===== config.mk =====
export PLATFORM = ihp-sg13g2
export DESIGN_NAME = present_key_sequencer
export DESIGN_NICKNAME = d
export VERILOG_FILES = /design/src/rtl/present_pkg.sv /design/src/rtl/present_key_update.sv /design/src/rtl/present_key_sequencer.sv
export SDC_FILE = /design/constraint.sdc
export NUM_CORES = 1
export LEC_CHECK = 0
export ABC_AREA = 1
export BUFFER_PORTS_ARGS = -buffer_cell sg13g2_buf_2
export CAP_MARGIN = 20
export CORE_MARGIN = 20
export CORE_UTILIZATION = 40
export CTS_BUF_LIST = sg13g2_buf_4
export CTS_CLUSTER_SIZE = 8
export DETAILED_ROUTE_END_ITERATION = 10
export PLACE_DENSITY = 0.68
export SLEW_MARGIN = 20
export SYNTH_ARGS = -nofsm -noshare
export SYNTH_HDL_FRONTEND = slang
export SYNTH_SLANG_ARGS = --single-unit
export TNS_END_PERCENT = 100

===== constraint.sdc =====
create_clock -name clk -period 1.6 [get_ports clk]
set_input_delay 0.24 -clock clk [delete_from_list [all_inputs] [get_ports clk]]
set_output_delay 0.24 -clock clk [all_outputs]
set_load 0.05 [all_outputs]

===== src/rtl/present_pkg.sv =====
// Shared constants, S-box and FSM state type for the PRESENT-80 key schedule.
package present_pkg;

  localparam int unsigned KEY_W  = 80;
  localparam int unsigned RK_W   = 64;
  localparam int unsigned ROUNDS = 31;

  typedef enum logic [1:0] {
    IDLE = 2'd0,
    RUN  = 2'd1,
    FIN  = 2'd2
  } state_e;

  function automatic logic [3:0] sbox(input logic [3:0] x);
    logic [3:0] y;
    case (x)
      4'h0:    y = 4'hC;
      4'h1:    y = 4'h5;
      4'h2:    y = 4'h6;
      4'h3:    y = 4'hB;
      4'h4:    y = 4'h9;
      4'h5:    y = 4'h0;
      4'h6:    y = 4'hA;
      4'h7:    y = 4'hD;
      4'h8:    y = 4'h3;
      4'h9:    y = 4'hE;
      4'hA:    y = 4'hF;
      4'hB:    y = 4'h8;
      4'hC:    y = 4'h4;
      4'hD:    y = 4'h7;
      4'hE:    y = 4'h1;
      4'hF:    y = 4'h2;
      default: y = 4'h0;
    endcase
    return y;
  endfunction

endpackage


===== src/rtl/present_key_update.sv =====
// Combinational PRESENT-80 key update: rotate left 61, S-box top nibble, xor round counter.
module present_sbox
  import present_pkg::*;
(
  input  logic [3:0] nib_in,
  input  logic [3:0] nib_unused_guard,
  output logic [3:0] nib_out
);
  logic [3:0] guard_s;
  assign guard_s = nib_unused_guard & 4'h0;
  assign nib_out = sbox(nib_in) | guard_s;
endmodule

module present_key_update
  import present_pkg::*;
(
  input  logic [KEY_W-1:0] key_in,
  input  logic [4:0]       rc,
  output logic [KEY_W-1:0] key_out
);
  logic [KEY_W-1:0] rot_s;
  logic [3:0]       sbox_out_s;

  assign rot_s = {key_in[18:0], key_in[79:19]};

  present_sbox u_sbox (
    .nib_in           (rot_s[79:76]),
    .nib_unused_guard (4'h0),
    .nib_out          (sbox_out_s)
  );

  assign key_out = {sbox_out_s, rot_s[75:20], rot_s[19:15] ^ rc, rot_s[14:0]};
endmodule


===== src/rtl/present_key_sequencer.sv =====
// Streams the 32 PRESENT-80 round keys over valid/ready, one key update per accepted key.
module present_key_sequencer
  import present_pkg::*;
(
  input  logic             clk,
  input  logic             rst,
  input  logic             start,
  input  logic [KEY_W-1:0] key_in,
  input  logic             rk_ready,
  output logic             rk_valid,
  output logic [RK_W-1:0]  rk_data,
  output logic [4:0]       rk_index,
  output logic             busy,
  output logic             done
);
  localparam logic [4:0] LAST_IDX = 5'(ROUNDS);

  state_e           state_q, state_d;
  logic [KEY_W-1:0] key_q, key_d;
  logic [4:0]       idx_q, idx_d;
  logic             valid_q, valid_d;
  logic             busy_q, busy_d;
  logic             done_q, done_d;
  logic [KEY_W-1:0] key_next_s;
  logic [4:0]       rc_s;

  // The round counter for the next key is one ahead of the index being presented.
  assign rc_s = idx_q + 5'd1;

  present_key_update u_update (
    .key_in  (key_q),
    .rc      (rc_s),
    .key_out (key_next_s)
  );

  always_comb begin
    state_d = state_q;
    key_d   = key_q;
    idx_d   = idx_q;
    valid_d = valid_q;
    busy_d  = busy_q;
    done_d  = 1'b0;
    case (state_q)
      IDLE: begin
        if (start) begin
          state_d = RUN;
          key_d   = key_in;
          idx_d   = 5'd0;
          valid_d = 1'b1;
          busy_d  = 1'b1;
        end else begin
          state_d = IDLE;
        end
      end
      RUN: begin
        if (valid_q && rk_ready) begin
          if (idx_q != LAST_IDX) begin
            key_d = key_next_s;
            idx_d = idx_q + 5'd1;
          end else begin
            state_d = FIN;
            valid_d = 1'b0;
            busy_d  = 1'b0;
            done_d  = 1'b1;
          end
        end else begin
          state_d = RUN;
        end
      end
      FIN: begin
        state_d = IDLE;
      end
      default: begin
        state_d = IDLE;
        valid_d = 1'b0;
        busy_d  = 1'b0;
      end
    endcase
  end

  // All outputs come straight from these flops, so rk_ready never reaches rk_data combinationally.
  always_ff @(posedge clk) begin
    if (rst) begin
      state_q <= IDLE;
      key_q   <= {KEY_W{1'b0}};
      idx_q   <= 5'd0;
      valid_q <= 1'b0;
      busy_q  <= 1'b0;
      done_q  <= 1'b0;
    end else begin
      state_q <= state_d;
      key_q   <= key_d;
      idx_q   <= idx_d;
      valid_q <= valid_d;
      busy_q  <= busy_d;
      done_q  <= done_d;
    end
  end

  assign rk_valid = valid_q;
  assign rk_data  = key_q[79:16];
  assign rk_index = idx_q;
  assign busy     = busy_q;
  assign done     = done_q;
endmodule


# [Word-level counts from Yosys, hierarchy flattened]
# Memory sizes are Yosys's and may differ from the RTL's. A register that Yosys moved wholly into a read port is not among the register bits.
# Cells that the tools add are included.
[totals] n_memories=1 ram_bits=0 out_inout_bits=72 wordCells=44 latchBits=0 mem_bits_ro=64 input_bits=84 regBits=89
[op_classes] n_addsub=1 shift=0 order_cmp=0 eq_ne=8 muxes=19 div_mod_pow=0 reduce_logical=6 bitwise_logic=4 multipliers=0
[mem_list] memory="(no name shown)" words=16 width=4 rd=1 rd_ports_with_merged_regs=1 write_ports=0 line_no="present_pkg.sv:16" source="case (x)"
[op_table] op="$mux 80" n=3
[op_table] op="$pmux 80 s2" n=1
[op_table] op="$mux 5" n=3
[op_table] op="$pmux 5 s2" n=1
[op_table] op="$mux 4" n=2
[op_table] op="$ne 2x2->1 const B" n=4
[op_table] op="$reduce_and 4->1" n=2
[op_table] op="$add 5x1->5 const B" n=1
[op_table] op="$mux 1" n=5
[op_table] op="$ne 5x5->1 const B" n=1
[op_table] op="$xor 5x5->5" n=1
[op_table] op="$mux 2" n=2
[op_table] op="$pmux 2 s2" n=1
[op_table] op="$ne 3x3->1 const B" n=1
[op_table] op="$not 1->1" n=3
[op_table] op="$pmux 1 s3" n=1
[op_table] op="$reduce_or 3->1" n=1
[op_table] op="$eq 2x1->1 const B" n=1
[op_table] op="$eq 2x2->1 const B" n=1
[op_table] op="$logic_not 2->1" n=1
[op_table] op="$reduce_bool 2->1" n=1
[op_table] op="$logic_and 1x1->1" n=1

# [Logic depth before layout (Yosys ltp)]
# Gate-level depths: netlist (run 1).
[depth] word_depth=7 depth_mapped=15 mapped_depth_nobuf=15

# [Modules after synthesis]
# A second synthesis (run 1) with hierarchy kept.
[unflattened] cells_unflattened=845 hier_area_um2=10616.1
[by_module_without_submodules] module="present_key_sequencer" instances=1 cells_each=740 area_per_inst_um2=9752.4 seq_area_each_um2=4360.0
[by_module_without_submodules] module="present_key_update" instances=1 cells_each=77 area_per_inst_um2=595.1 seq_area_each_um2=0.0
[by_module_without_submodules] module="present_sbox" instances=1 cells_each=28 area_per_inst_um2=268.5 seq_area_each_um2=0.0

# [Worst setup path after synthesis (run 1)]
# Ideal clock, no wire load.
[synth_timing] path_kind="register -> register" startpoint="register idx_q[0] (netlist: rk_index[0])" endpoint="register u_update.sbox_out_s[2] (netlist name)" n_path_buf=1 synth_period_minus_slack_ns=1.386 path_slack_ns=0.214 setup_ns=0.118 t_arrival_ns=1.268 stages_incl_launch_ff=12 required_ns=1.482 path_cell_list="dfrbpq_1 nand2_2 nor3_2 nand3_1 nand2_2 buf_8 nor2_2 nor3_2 nand3_1 nand2_1 nand2_2 nand2_2"
[synth_between] elab_chain_len=7 elab_cells_between_ends=10 classes_between="1 x add/sub; 2 x eq/ne; 5 x mux; 1 x bitwise; 1 x reduce/logical"
[synth_lines] item="start: declaration" line_no="present_key_sequencer.sv:20" source="logic [4:0] idx_q, idx_d;"
[synth_lines] item="start signal: assignment" line_no="present_key_sequencer.sv:93" source="idx_q <= idx_d;"
[synth_lines] item="$add 5x1->5" line_no="present_key_sequencer.sv:28" source="assign rc_s = idx_q + 5'd1;"
[synth_lines] item="$xor 5x5->5" line_no="present_key_update.sv:32" source="assign key_out = {sbox_out_s, rot_s[75:20], rot_s[19:15] ^ rc, rot_s[14:0]};"
[synth_lines] item="$mux 80" line_no="present_key_sequencer.sv:57" source="if (idx_q != LAST_IDX) begin"
[synth_lines] item="$mux 80" line_no="present_key_sequencer.sv:56" source="if (valid_q && rk_ready) begin"
[synth_lines] item="$pmux 80 s2" line_no="present_key_sequencer.sv:43" source="case (state_q)"
[synth_lines] item="$mux 4 (no source line) * (2 in series)"
# Mark *: on every way between the ends. The rest lies on a longest branch, timed or not. The select of a mux whose other input is x is not followed.
# A chain may end at the register's enable or synchronous reset.

# [Worst setup path in the final report (run 1)]
[layout_timing] startpoint="register idx_q[2] (netlist: rk_index[2])" endpoint="register key_q[74]"
[layout_between] elab_chain_len=3
[layout_lines] item="$ne 5x5->1" line_no="present_key_sequencer.sv:57"
[layout_lines] item="$ne 2x2->1 (no source line)"
[layout_lines] item="$reduce_and 4->1 (no source line)"
[layout_lines] item="end signal: assignment" line_no="present_key_sequencer.sv:85" source="key_q <= {KEY_W{1'b0}};"
[layout_lines] item="end signal: assignment" line_no="present_key_sequencer.sv:92" source="key_q <= key_d;"
[layout_lines] item="end: declaration" line_no="present_key_sequencer.sv:19" source="logic [KEY_W-1:0] key_q, key_d;"
# No other way between the ends.

==> results of run 1 <==
[where the power goes]
| group | total (W) | internal, W | switching (W) |
|---|---|---|---|
| combinational | 0.00113 | 0.000400 | 0.000732 |
| sequential | 0.00354 | 0.00341 | 0.000123 |
| clock | 0.000897 | 0.000394 | 0.000503 |
[kinds of logic after synthesis]
family | synth area share
muxes | 0.00197
other | 0.000789
DFF | 0.495
AOI/OAI and AO/OA | 0.245
buffers and inverters | 0.106
xor gates and xnor gates | 0.00158
and+or+nand+nor | 0.148
[Yosys cell counts, drive strengths merged]
cell    instances
a21oi         163
buf           110
dfrbpq         93
o21ai          83
nor2b          78
nand2          40
inv            24
nor2           18
nand3          11
nor3            4
nand2b          3
nor4            2
a221oi          1
a22oi           1
mux2            1
tiehi           1
xnor2           1
[per-layer routing]
layer / vias to the layer above / track usage / wire length, µm / share of wire
Metal1: 2536 / - / - / -
Metal2: 2184 / 0.218 / 12400 / 0.51
Metal3: 111 / 0.142 / 11200 / 0.46
Metal4: 0 / 0 / 630 / 0.026
Metal5: - / 0 / 0 / 0
[final cells by class]
type	instances	area [µm²]	area share
clock inverters	3	16.3	0.00144
tie cells	93	675	0.0593
clock buffers	17	247	0.0217
flip-flops and latches	93	4560	0.401
multi-input cells	406	3670	0.322
inverters	24	143	0.0126
repair buffers	238	2070	0.182
[state kept, by name (all words and copies together), names as in the netlist]
name	cells
busy	1
done	1
key_q	80
rk_index	5
state_q	2
u_update.sbox_out_s	4
[path summary, 6_finish.rpt]
| check | start | to | slack (ns) | depth (start not counted) |
|---|---|---|---|---|
| hold reg to reg | rk_index[4] | rk_index[4] | 0.34 | 2 |
| hold / removal | rst | key_q[19] | 0.12 | 2 |
| setup / recovery | rk_index[2] | key_q[74] | 0.15 | 12 |
| setup reg to reg | rk_index[2] | key_q[74] | 0.15 | 12 |
[what timing repair did]
item / in CTS / in global routing
endpoints found under the setup margin: 6 / 17
resized for setup: 6 / 3
pin swaps: 1 / 0
[stage by stage]
stage,cells,setup WS [ns]
2_1_floorplan,726,0.214
3_3_place_gp,853,0.132
3_5_place_dp,855,-0.222
4_1_cts,875,0.00361
5_1_grt,874,0.00399
6_report,874,0.154
==> results.py, run 1 <==
metrics = {
    "flow_run": {
        "maxCapViolations": 0,
    },
    "sta": {
        "fin_crit_sh": 0.903,
        "max_freq_mhz": 692,
        "hold_viol_final": 0,
        "tightestPinTransition_ns": 0.226,
        "layout_min_cycle_time_ns": 1.45,
        "drv_fanout": 1,
        "fin_setup_tns_ns": 0,
        "rsz0062_at_grt": "no",
        "setup_viol": 0,
        "slew_violations": 0,
        "fin_skew_ns": 0.00617,
        "slew_headroom": 0.910,
        "holdWs_ns": 0.115,
    },
    "setup_path": {
        "worst_ep_required_time_ns": 1.78,
        "arrival_ns": 1.63,
        "path_max_fanout": 8,
        "path_buf_inv": 7,
        "cp_top_family": "buffers and inverters",
        "crit_chain": "inv_1, nor3_2, nand3_1, nand2_2, inv_2, buf_2, buf_8, buf_8, buf_4, buf_1, o21ai_1, a21oi_1",
        "timing_worst_setup_path_type": "reg2reg",
        "critPathMaxStageDelay_ns": 0.21,
        "crit_top_cell": "buf_8",
        "cp-end-kind": "flip-flop",
        "start_kind": "flip-flop",
        "critPathSlowestCell": "dfrbpq_1",
    },
    "layout": {
        "most-common-layout-cells": "buf_2, a21oi_1, tiehi",
        "drive_gt1_frac": 0.238,
        "diodes": 0,
        "final_util": 0.510,
        "layout_commonest_cell": "buf_2",
        "fin_area_um2": 11400,
        "area_growth_pct": 23.7,
        "nNetsFinal": 957,
        "fillCellCount": 1360,
    },
    "floorplanning": {
        "die-area_um2": 36700,
        "die_width_um": 192,
        "initial_core_util": 0.413,
        "die_h_um": 192,
        "num_io_pins": 156,
        "taps": 0,
        "rows": 39,
        "coreArea_um2": 22300,
    },
    "power_and_ir_drop": {
        "power_density_nw_per_um2": 489,
        "power_leakage_nw": 726,
        "peakVddDrop_mv": 9.84,
        "total_power_w": 0.00557,
    },
    "synth": {
        "synthTopCellsByArea": "dfrbpq_1, a21oi_1, o21ai_1",
        "synth_seq_cells": 93,
        "synth_top_cell_area_share": 0.495,
        "synth.avg_cell_area_um2": 14.5,
        "ys_seq_area_frac": 0.495,
        "syn_area_um2": 9200,
        "synth_cell_type_count": 26,
        "synthCells": 634,
        "synth_largest_area_cell": "dfrbpq_1",
        "ys_warn_count": 1,
    },
    "global_route": {
        "grtUsageTotal": 0.0880,
        "grt_antenna_before_repair": 0,
        "first_global_vias": 4892,
        "grt_max_degree": 17,
        "grt_overflow": 0,
        "grt_pass1_wl_mm": 35.6,
    },
    "detailed_routing": {
        "ant_nets": 0,
        "wl_mm": 24.1,
        "wl_per_cell_um": 27.6,
        "routed-via-count": 4831,
        "drc": 0,
        "drtPass1Iterations": 5,
        "viasPerCell": 5.53,
        "drt_iter0_markers": 265,
    },
    "clock_tree": {
        "clk_pin_slew_ns": 0.05,
        "postCtsHoldBufs": 0,
        "clockBufferDepth": 2,
        "cts-root-buf": "buf_4",
        "htreeDepth": 4,
        "cts_setup_buffers": 0,
        "cts_tree": "built",
        "clkSinkCount": 93,
        "cts_made_buffers": 17,
        "clk_latency_ns": 0.30,
    },
    "placement": {
        "dpl_cell_area_um2": 11100,
        "gp_congestion": 0.556,
        "dp_hpwl_mm": 20.7,
        "portBuffers": 155,
    },
    "outcome": {
        "status": "complete, but fails checks",
        "violations": "max-fanout violations",
    },
    "worst_hold_path": {
        "holdCritPathClass": "in2reg",
    },
}
No activity file was read; power rests on OpenSTA's default activity.
==> inputs of run 2 (changes only) <==
--- a/config.mk
+++ b/config.mk
@@ -5,7 +5,6 @@
 export SDC_FILE = /design/constraint.sdc
 export NUM_CORES = 1
 export LEC_CHECK = 0
-export ABC_AREA = 1
 export BUFFER_PORTS_ARGS = -buffer_cell sg13g2_buf_2
 export CAP_MARGIN = 20
 export CORE_MARGIN = 20
@@ -13,7 +12,7 @@
 export CTS_BUF_LIST = sg13g2_buf_4
 export CTS_CLUSTER_SIZE = 8
 export DETAILED_ROUTE_END_ITERATION = 10
-export PLACE_DENSITY = 0.68
+export PLACE_DENSITY = 0.67
 export SLEW_MARGIN = 20
 export SYNTH_ARGS = -nofsm -noshare
 export SYNTH_HDL_FRONTEND = slang
==> run 2 against run 1 <==
Largest cell class unchanged; core utilization is 1.8 points lower; largest power group unchanged; die area rose by 4.3%; first-iteration DRC count shrank 3.8%; the run still ends with max-fanout violations unresolved; sequential power decreased by 1%; critical endpoint is now u_update.sbox_out_s[2]; fmax fell by 4.3%.
==> results.py, run 2 <==
metrics = {
    "outcome": {
        "status": "complete, but fails checks",
        "violations": "max-fanout violations",
    },
    "layout": {
        "layout_commonest_cell": "buf_2",
        "multi_input_area_um2": 4040,
        "fillCellCount": 1434,
        "area_growth_pct": 19.3,
        "drive_gt1_frac": 0.241,
        "final_util": 0.492,
        "diodes": 0,
        "top_register": "key_q",
        "nNetsFinal": 908,
        "final_cells": 825,
        "seq_area_um2": 4560,
        "most-common-layout-cells": "buf_2, nor2_1, dfrbpq_1, tiehi, nor3_1",
        "largest_reg_flops": 80,
    },
    "setup_path": {
        "timing_worst_setup_path_type": "reg2reg",
        "critPathSlowestCell": "dfrbpq_1",
        "arrival_ns": 1.66,
        "critPathMaxStageDelay_ns": 0.26,
        "crit_top_cell": "nand3_1",
        "start_kind": "flip-flop",
        "path_max_fanout": 8,
        "path_buf_inv": 2,
        "cp_top_family": "simple AND/OR/NAND/NOR gates",
        "worst_ep_required_time_ns": 1.75,
        "crit_chain": "and4_2, and3_2, or3_1, nand3_1, buf_1, inv_4, nand3_1, a221oi_1",
        "cp-end-kind": "flip-flop",
    },
    "synth": {
        "synthCells": 610,
        "synthTopCellsByCount": "nor2_1, dfrbpq_1, buf_1",
        "ys_seq_area_frac": 0.470,
        "synth_cell_type_count": 33,
        "ys_warn_count": 1,
        "syn_area_um2": 9700,
        "synth_flop_cell": "dfrbpq_1",
        "synth.avg_cell_area_um2": 15.9,
        "synth_top_cell_area_share": 0.470,
        "yosysMostFrequentCell": "nor2_1",
        "synthTopCellsByArea": "dfrbpq_1, mux2_1, nor2_1",
        "synth_largest_area_cell": "dfrbpq_1",
        "synth_seq_cells": 93,
    },
    "placement": {
        "dp_hpwl_mm": 18.9,
        "portBuffers": 155,
        "placedCellCount": 803,
        "gp_congestion": 0.512,
    },
    "sta": {
        "setup_viol": 0,
        "rsz0062_at_grt": "no",
        "fin_crit_sh": 0.944,
        "drv_fanout": 1,
        "tightestPinTransition_ns": 0.248,
        "fin_skew_ns": 0.00767,
        "slew_violations": 0,
        "layout_min_cycle_time_ns": 1.51,
        "fin_setup_tns_ns": 0,
        "slew_headroom": 0.901,
        "hold_viol_final": 0,
        "holdWs_ns": 0.171,
        "max_freq_mhz": 662,
    },
    "clock_tree": {
        "clk_pin_slew_ns": 0.05,
        "cts-root-buf": "buf_4",
        "htreeDepth": 4,
        "postCtsHoldBufs": 0,
        "clockBufferDepth": 2,
        "cts_made_buffers": 17,
        "clkSinkCount": 93,
        "clk_latency_ns": 0.29,
        "cts_tree": "built",
    },
    "floorplanning": {
        "coreArea_um2": 23500,
        "num_io_pins": 156,
        "die_h_um": 196,
        "rows": 40,
        "die_width_um": 196,
        "die-area_um2": 38300,
        "initial_core_util": 0.412,
        "taps": 0,
    },
    "global_route": {
        "grt_overflow": 0,
        "grt_max_degree": 17,
        "grt_antenna_before_repair": 0,
        "grtUsageTotal": 0.0786,
        "first_global_vias": 4827,
        "busiest_layer": "Metal2",
        "grt_util_metal4": 0.00115,
        "use_metal2": 0.185,
        "grt_pass1_wl_mm": 34.2,
        "use_metal3": 0.134,
    },
    "detailed_routing": {
        "drt_iter0_markers": 255,
        "drtPass1Iterations": 4,
        "wl_per_cell_um": 27.3,
        "viasPerCell": 5.43,
        "drc": 0,
        "wl_mm": 22.5,
        "ant_nets": 0,
        "routed-via-count": 4477,
    },
    "power_and_ir_drop": {
        "peakVddDrop_mv": 7.32,
        "power_density_nw_per_um2": 475,
        "power_leakage_nw": 794,
    },
    "worst_hold_path": {
        "holdCritPathClass": "in2reg",
    },
    "flow_run": {
        "maxCapViolations": 0,
    },
}
run 2: area by class of cell:
| type | instances | area share |
|---|---|---|
| sequential | 93 | 0.394 |
| inverter | 12 | 0.00752 |
| clock buffer | 17 | 0.0213 |
| timing repair buffer | 216 | 0.169 |
| clock inverter | 3 | 0.00141 |
| tie | 93 | 0.0583 |
| multi-input combinational | 391 | 0.349 |
run 2: metal layers:
metal | share of wire | wire length [µm]
Metal5 | 0 | 0
Metal3 | 0.47 | 10600
Metal2 | 0.52 | 11600
Metal4 | 0.013 | 297
run 2: power breakdown:
group	internal [W]	total [W]	switching, W
combinational	0.000434	0.00109	0.000654
sequential	0.00339	0.00350	0.000109
clock	0.000394	0.000906	0.000511
run 2: cells by family after synthesis:
group                     Yosys count  share of synthesized area
other                               1                   0.000748
DFF                                93                      0.470
buffers and inverters             125                      0.113
xor gates and xnor gates            9                     0.0135
AOI/OAI and AO/OA                  26                     0.0264
and+or+nand+nor                   280                      0.234
muxes                              76                      0.142
run 2: path summary, 6_finish.rpt:
path / start / cells past startpoint / slack [ns] / end
max: rk_index[2] / 8 / 0.09 / u_update.sbox_out_s[2]
min: key_in[19] / 3 / 0.17 / key_q[19]
min reg2reg: key_q[11] / 2 / 0.32 / key_q[11]
max reg2reg: rk_index[2] / 8 / 0.09 / u_update.sbox_out_s[2]
run 2: repair_timing:
action                                  4_1_cts  5_1_grt
setup buffers                                 0        2
resized for setup                             0        1
endpoints found under the setup margin        0       12
run 2: tightest hold or removal path, delay by kind of cell:
family,cells,cell delay [ns]
buf+inv,1,0.07
compound gates,2,0.13
run 2: metrics by stage:
step / power, W / instance area [µm²] / worst slack [ns]
6_report: 0.00550 / 11600 / 0.0899
5_1_grt: 0.00571 / 11600 / 0.000583
4_1_cts: 0.00553 / 11600 / 0.0610
3_5_place_dp: 0.00463 / 11300 / 0.0810
3_3_place_gp: 0.00461 / 11300 / 0.162
2_1_floorplan: 0.00432 / 10400 / 0.114
==> inputs of run 3 (changes only) <==
--- a/config.mk
+++ b/config.mk
@@ -10,9 +10,9 @@
 export CORE_MARGIN = 20
 export CORE_UTILIZATION = 40
 export CTS_BUF_LIST = sg13g2_buf_4
-export CTS_CLUSTER_SIZE = 8
 export DETAILED_ROUTE_END_ITERATION = 10
 export PLACE_DENSITY = 0.67
+export RECOVER_POWER = 25
 export SLEW_MARGIN = 20
 export SYNTH_ARGS = -nofsm -noshare
 export SYNTH_HDL_FRONTEND = slang
==> constraint.sdc (replaced) <==
create_clock -name clk -period 1.4 [get_ports clk]
set_input_delay 0.21 -clock clk [delete_from_list [all_inputs] [get_ports clk]]
set_output_delay 0.21 -clock clk [all_outputs]
set_load 0.05 [all_outputs]
==> run 3 against run 2 <==
The run still ends with max-fanout violations unresolved; critical path depth unchanged; sequential power increased by 14%; die area unchanged; highest routed layer is now Metal5; sequential share of layout area decreased by 0.71 points; core utilization increased by 0.98 points; worst setup slack got worse by 0.078 ns; hold slack got worse by 0.029 ns.
==> results.py, run 3 (synthesis results as in run 2) <==
metrics = {
    "outcome": {
        "status": "complete, but fails checks",
        "violations": "max-fanout violations",
    },
    "sta": {
        "layout_min_cycle_time_ns": 1.39,
        "slew_violations": 0,
        "tightestPinTransition_ns": 0.250,
        "setup_viol": 0,
        "holdWs_ns": 0.141,
        "hold_viol_final": 0,
        "fin_crit_sh": 0.991,
        "fin_ws_ns": 0.0124,
        "drv_fanout": 1,
        "fin_skew_ns": 0.00677,
        "max_freq_mhz": 721,
        "fin_setup_tns_ns": 0,
        "rsz0062_at_grt": "yes",
        "slew_headroom": 0.900,
    },
    "placement": {
        "place_ws_ns": -0.0356,
        "portBuffers": 155,
        "dp_hpwl_mm": 20.2,
        "gp_congestion": 0.578,
    },
    "power_and_ir_drop": {
        "power_leakage_nw": 773,
        "total_power_w": 0.00634,
        "combPwrFrac": 0.204,
        "power_density_nw_per_um2": 537,
        "internal_power_w": 0.00484,
        "peakVddDrop_mv": 4.31,
        "sw_frac_of_total": 0.236,
        "seqPwrFrac": 0.631,
        "clockPowerShare": 0.165,
        "p_switching_w": 0.00150,
    },
    "global_route": {
        "grt_antenna_before_repair": 0,
        "use_metal3": 0.136,
        "grt_overflow": 0,
        "grt_max_degree": 17,
        "grt_util_metal4": 0,
        "use_metal2": 0.207,
        "grtUsageTotal": 0.0839,
        "grt_pass1_wl_mm": 35.8,
        "busiest_layer": "Metal2",
        "first_global_vias": 4902,
    },
    "layout": {
        "top_register": "key_q",
        "fillCellCount": 1449,
        "largest_reg_flops": 80,
        "layout_commonest_cell": "nor2_1",
        "area_growth_pct": 21.7,
        "drive_gt1_frac": 0.223,
        "nNetsFinal": 930,
        "most-common-layout-cells": "nor2_1, buf_2, tiehi",
        "diodes": 0,
    },
    "detailed_routing": {
        "drt_iter0_markers": 239,
        "drc": 0,
        "routed-via-count": 4582,
        "metal2_length_mm": 12.5,
        "metal3_length_mm": 10.9,
        "wl_mm": 24.1,
        "drtPass1Iterations": 5,
        "ant_nets": 0,
        "viasPerCell": 5.41,
        "metal4_length_um": 655,
        "wl_per_cell_um": 28.4,
    },
    "clock_tree": {
        "postCtsHoldBufs": 0,
        "cts-root-buf": "buf_4",
        "clk_latency_ns": 0.30,
        "clkSinkCount": 93,
        "cts_tree": "built",
        "clockBufferDepth": 2,
        "htreeDepth": 4,
        "clk_pin_slew_ns": 0.05,
        "cts_made_buffers": 17,
    },
    "floorplanning": {
        "initial_core_util": 0.412,
        "num_io_pins": 156,
        "die_h_um": 196,
        "die-area_um2": 38300,
        "coreArea_um2": 23500,
        "rows": 40,
        "die_width_um": 196,
        "taps": 0,
    },
    "worst_hold_path": {
        "worstHoldPathCells": 3,
        "hold_path_end": "key_q[19]",
        "holdCritPathClass": "in2reg",
        "hold_start": "key_in[19]",
    },
    "setup_path": {
        "r2r_cells": 8,
        "timing.rr.start": "rk_index[2]",
        "rrSetupSlack_ns": 0.01,
        "cp-end-kind": "flip-flop",
        "timing_worst_setup_path_type": "reg2reg",
        "critPathLaunch": "rk_index[2]",
        "worst_ep_required_time_ns": 1.56,
        "path_max_fanout": 5,
        "start_kind": "flip-flop",
        "arrival_ns": 1.55,
        "timing.rr.end": "u_update.sbox_out_s[2]",
    },
    "flow_run": {
        "maxCapViolations": 0,
    },
}
[run 3: cell types whose count changed in the layout (fill, tap and decap cells not counted), moves of 2 or more]
cell,delta
dfrbpq_2,+4
buf_8,+4
buf_1,+40
dfrbpq_1,-4
buf_4,+2
buf_2,-24
[run 3: worst max-delay path by stage]
stage,end,slack (ns),depth (start not counted)
3_3_place_gp,u_update.sbox_out_s[1],0.04,8
6_report,u_update.sbox_out_s[2],0.01,8
4_1_cts,u_update.sbox_out_s[2],0.002,8
5_1_grt,u_update.sbox_out_s[1],-0.08,9
2_1_floorplan,u_update.sbox_out_s[1],0.01,9
3_5_place_dp,key_q[47],-0.04,8
[run 3: area by class of cell]
class | instances | area (µm²) | share of cell area
clock buffer | 17 | 247 | 0.0209
clock inverter | 3 | 16.3 | 0.00138
inverter | 12 | 87.1 | 0.00738
multi-input combinational | 391 | 4060 | 0.344
sequential | 93 | 4560 | 0.387
tie | 93 | 675 | 0.0572
timing repair buffer | 238 | 2150 | 0.182
[run 3: repair_timing]
item	in CTS	in global routing
endpoints found under the setup margin	7	77
resized for setup	1	15
pin swaps	1	8
hold endpoints to repair	0	0
setup buffers	0	8
[run 3: through the flow]
step	utilization	instance area, µm²	instances
global route	0.502	11800	847
floorplan	-	10400	702
finish	0.502	11800	847
detailed placement	0.489	11500	819
CTS	0.500	11800	839
global placement	0.489	11500	818
[run 3: layer usage]
layer,vias up,share of wire
Metal1,2415,-
Metal2,2085,0.52
Metal3,80,0.45
Metal4,2,0.027
Metal5,-,0.00071
[run 3: critical path: stages, from the launching register on]
cell,delay [ns]
dfrbpq_1,0.21
and4_2,0.22
and3_2,0.17
or3_1,0.10
nand3_1,0.16
buf_2,0.15
inv_4,0.04
nand3_1,0.08
a221oi_1,0.13
[run 3: power by group through the flow]
stage	clock network [W]	registers (W)	logic, W
finish	0.00104	0.00400	0.00129
global route	0.00116	0.00402	0.00140
CTS	0.00107	0.00401	0.00130
detailed placement	0	0.00405	0.00129
global placement	0	0.00405	0.00127
floorplan	0	0.00399	0.000946
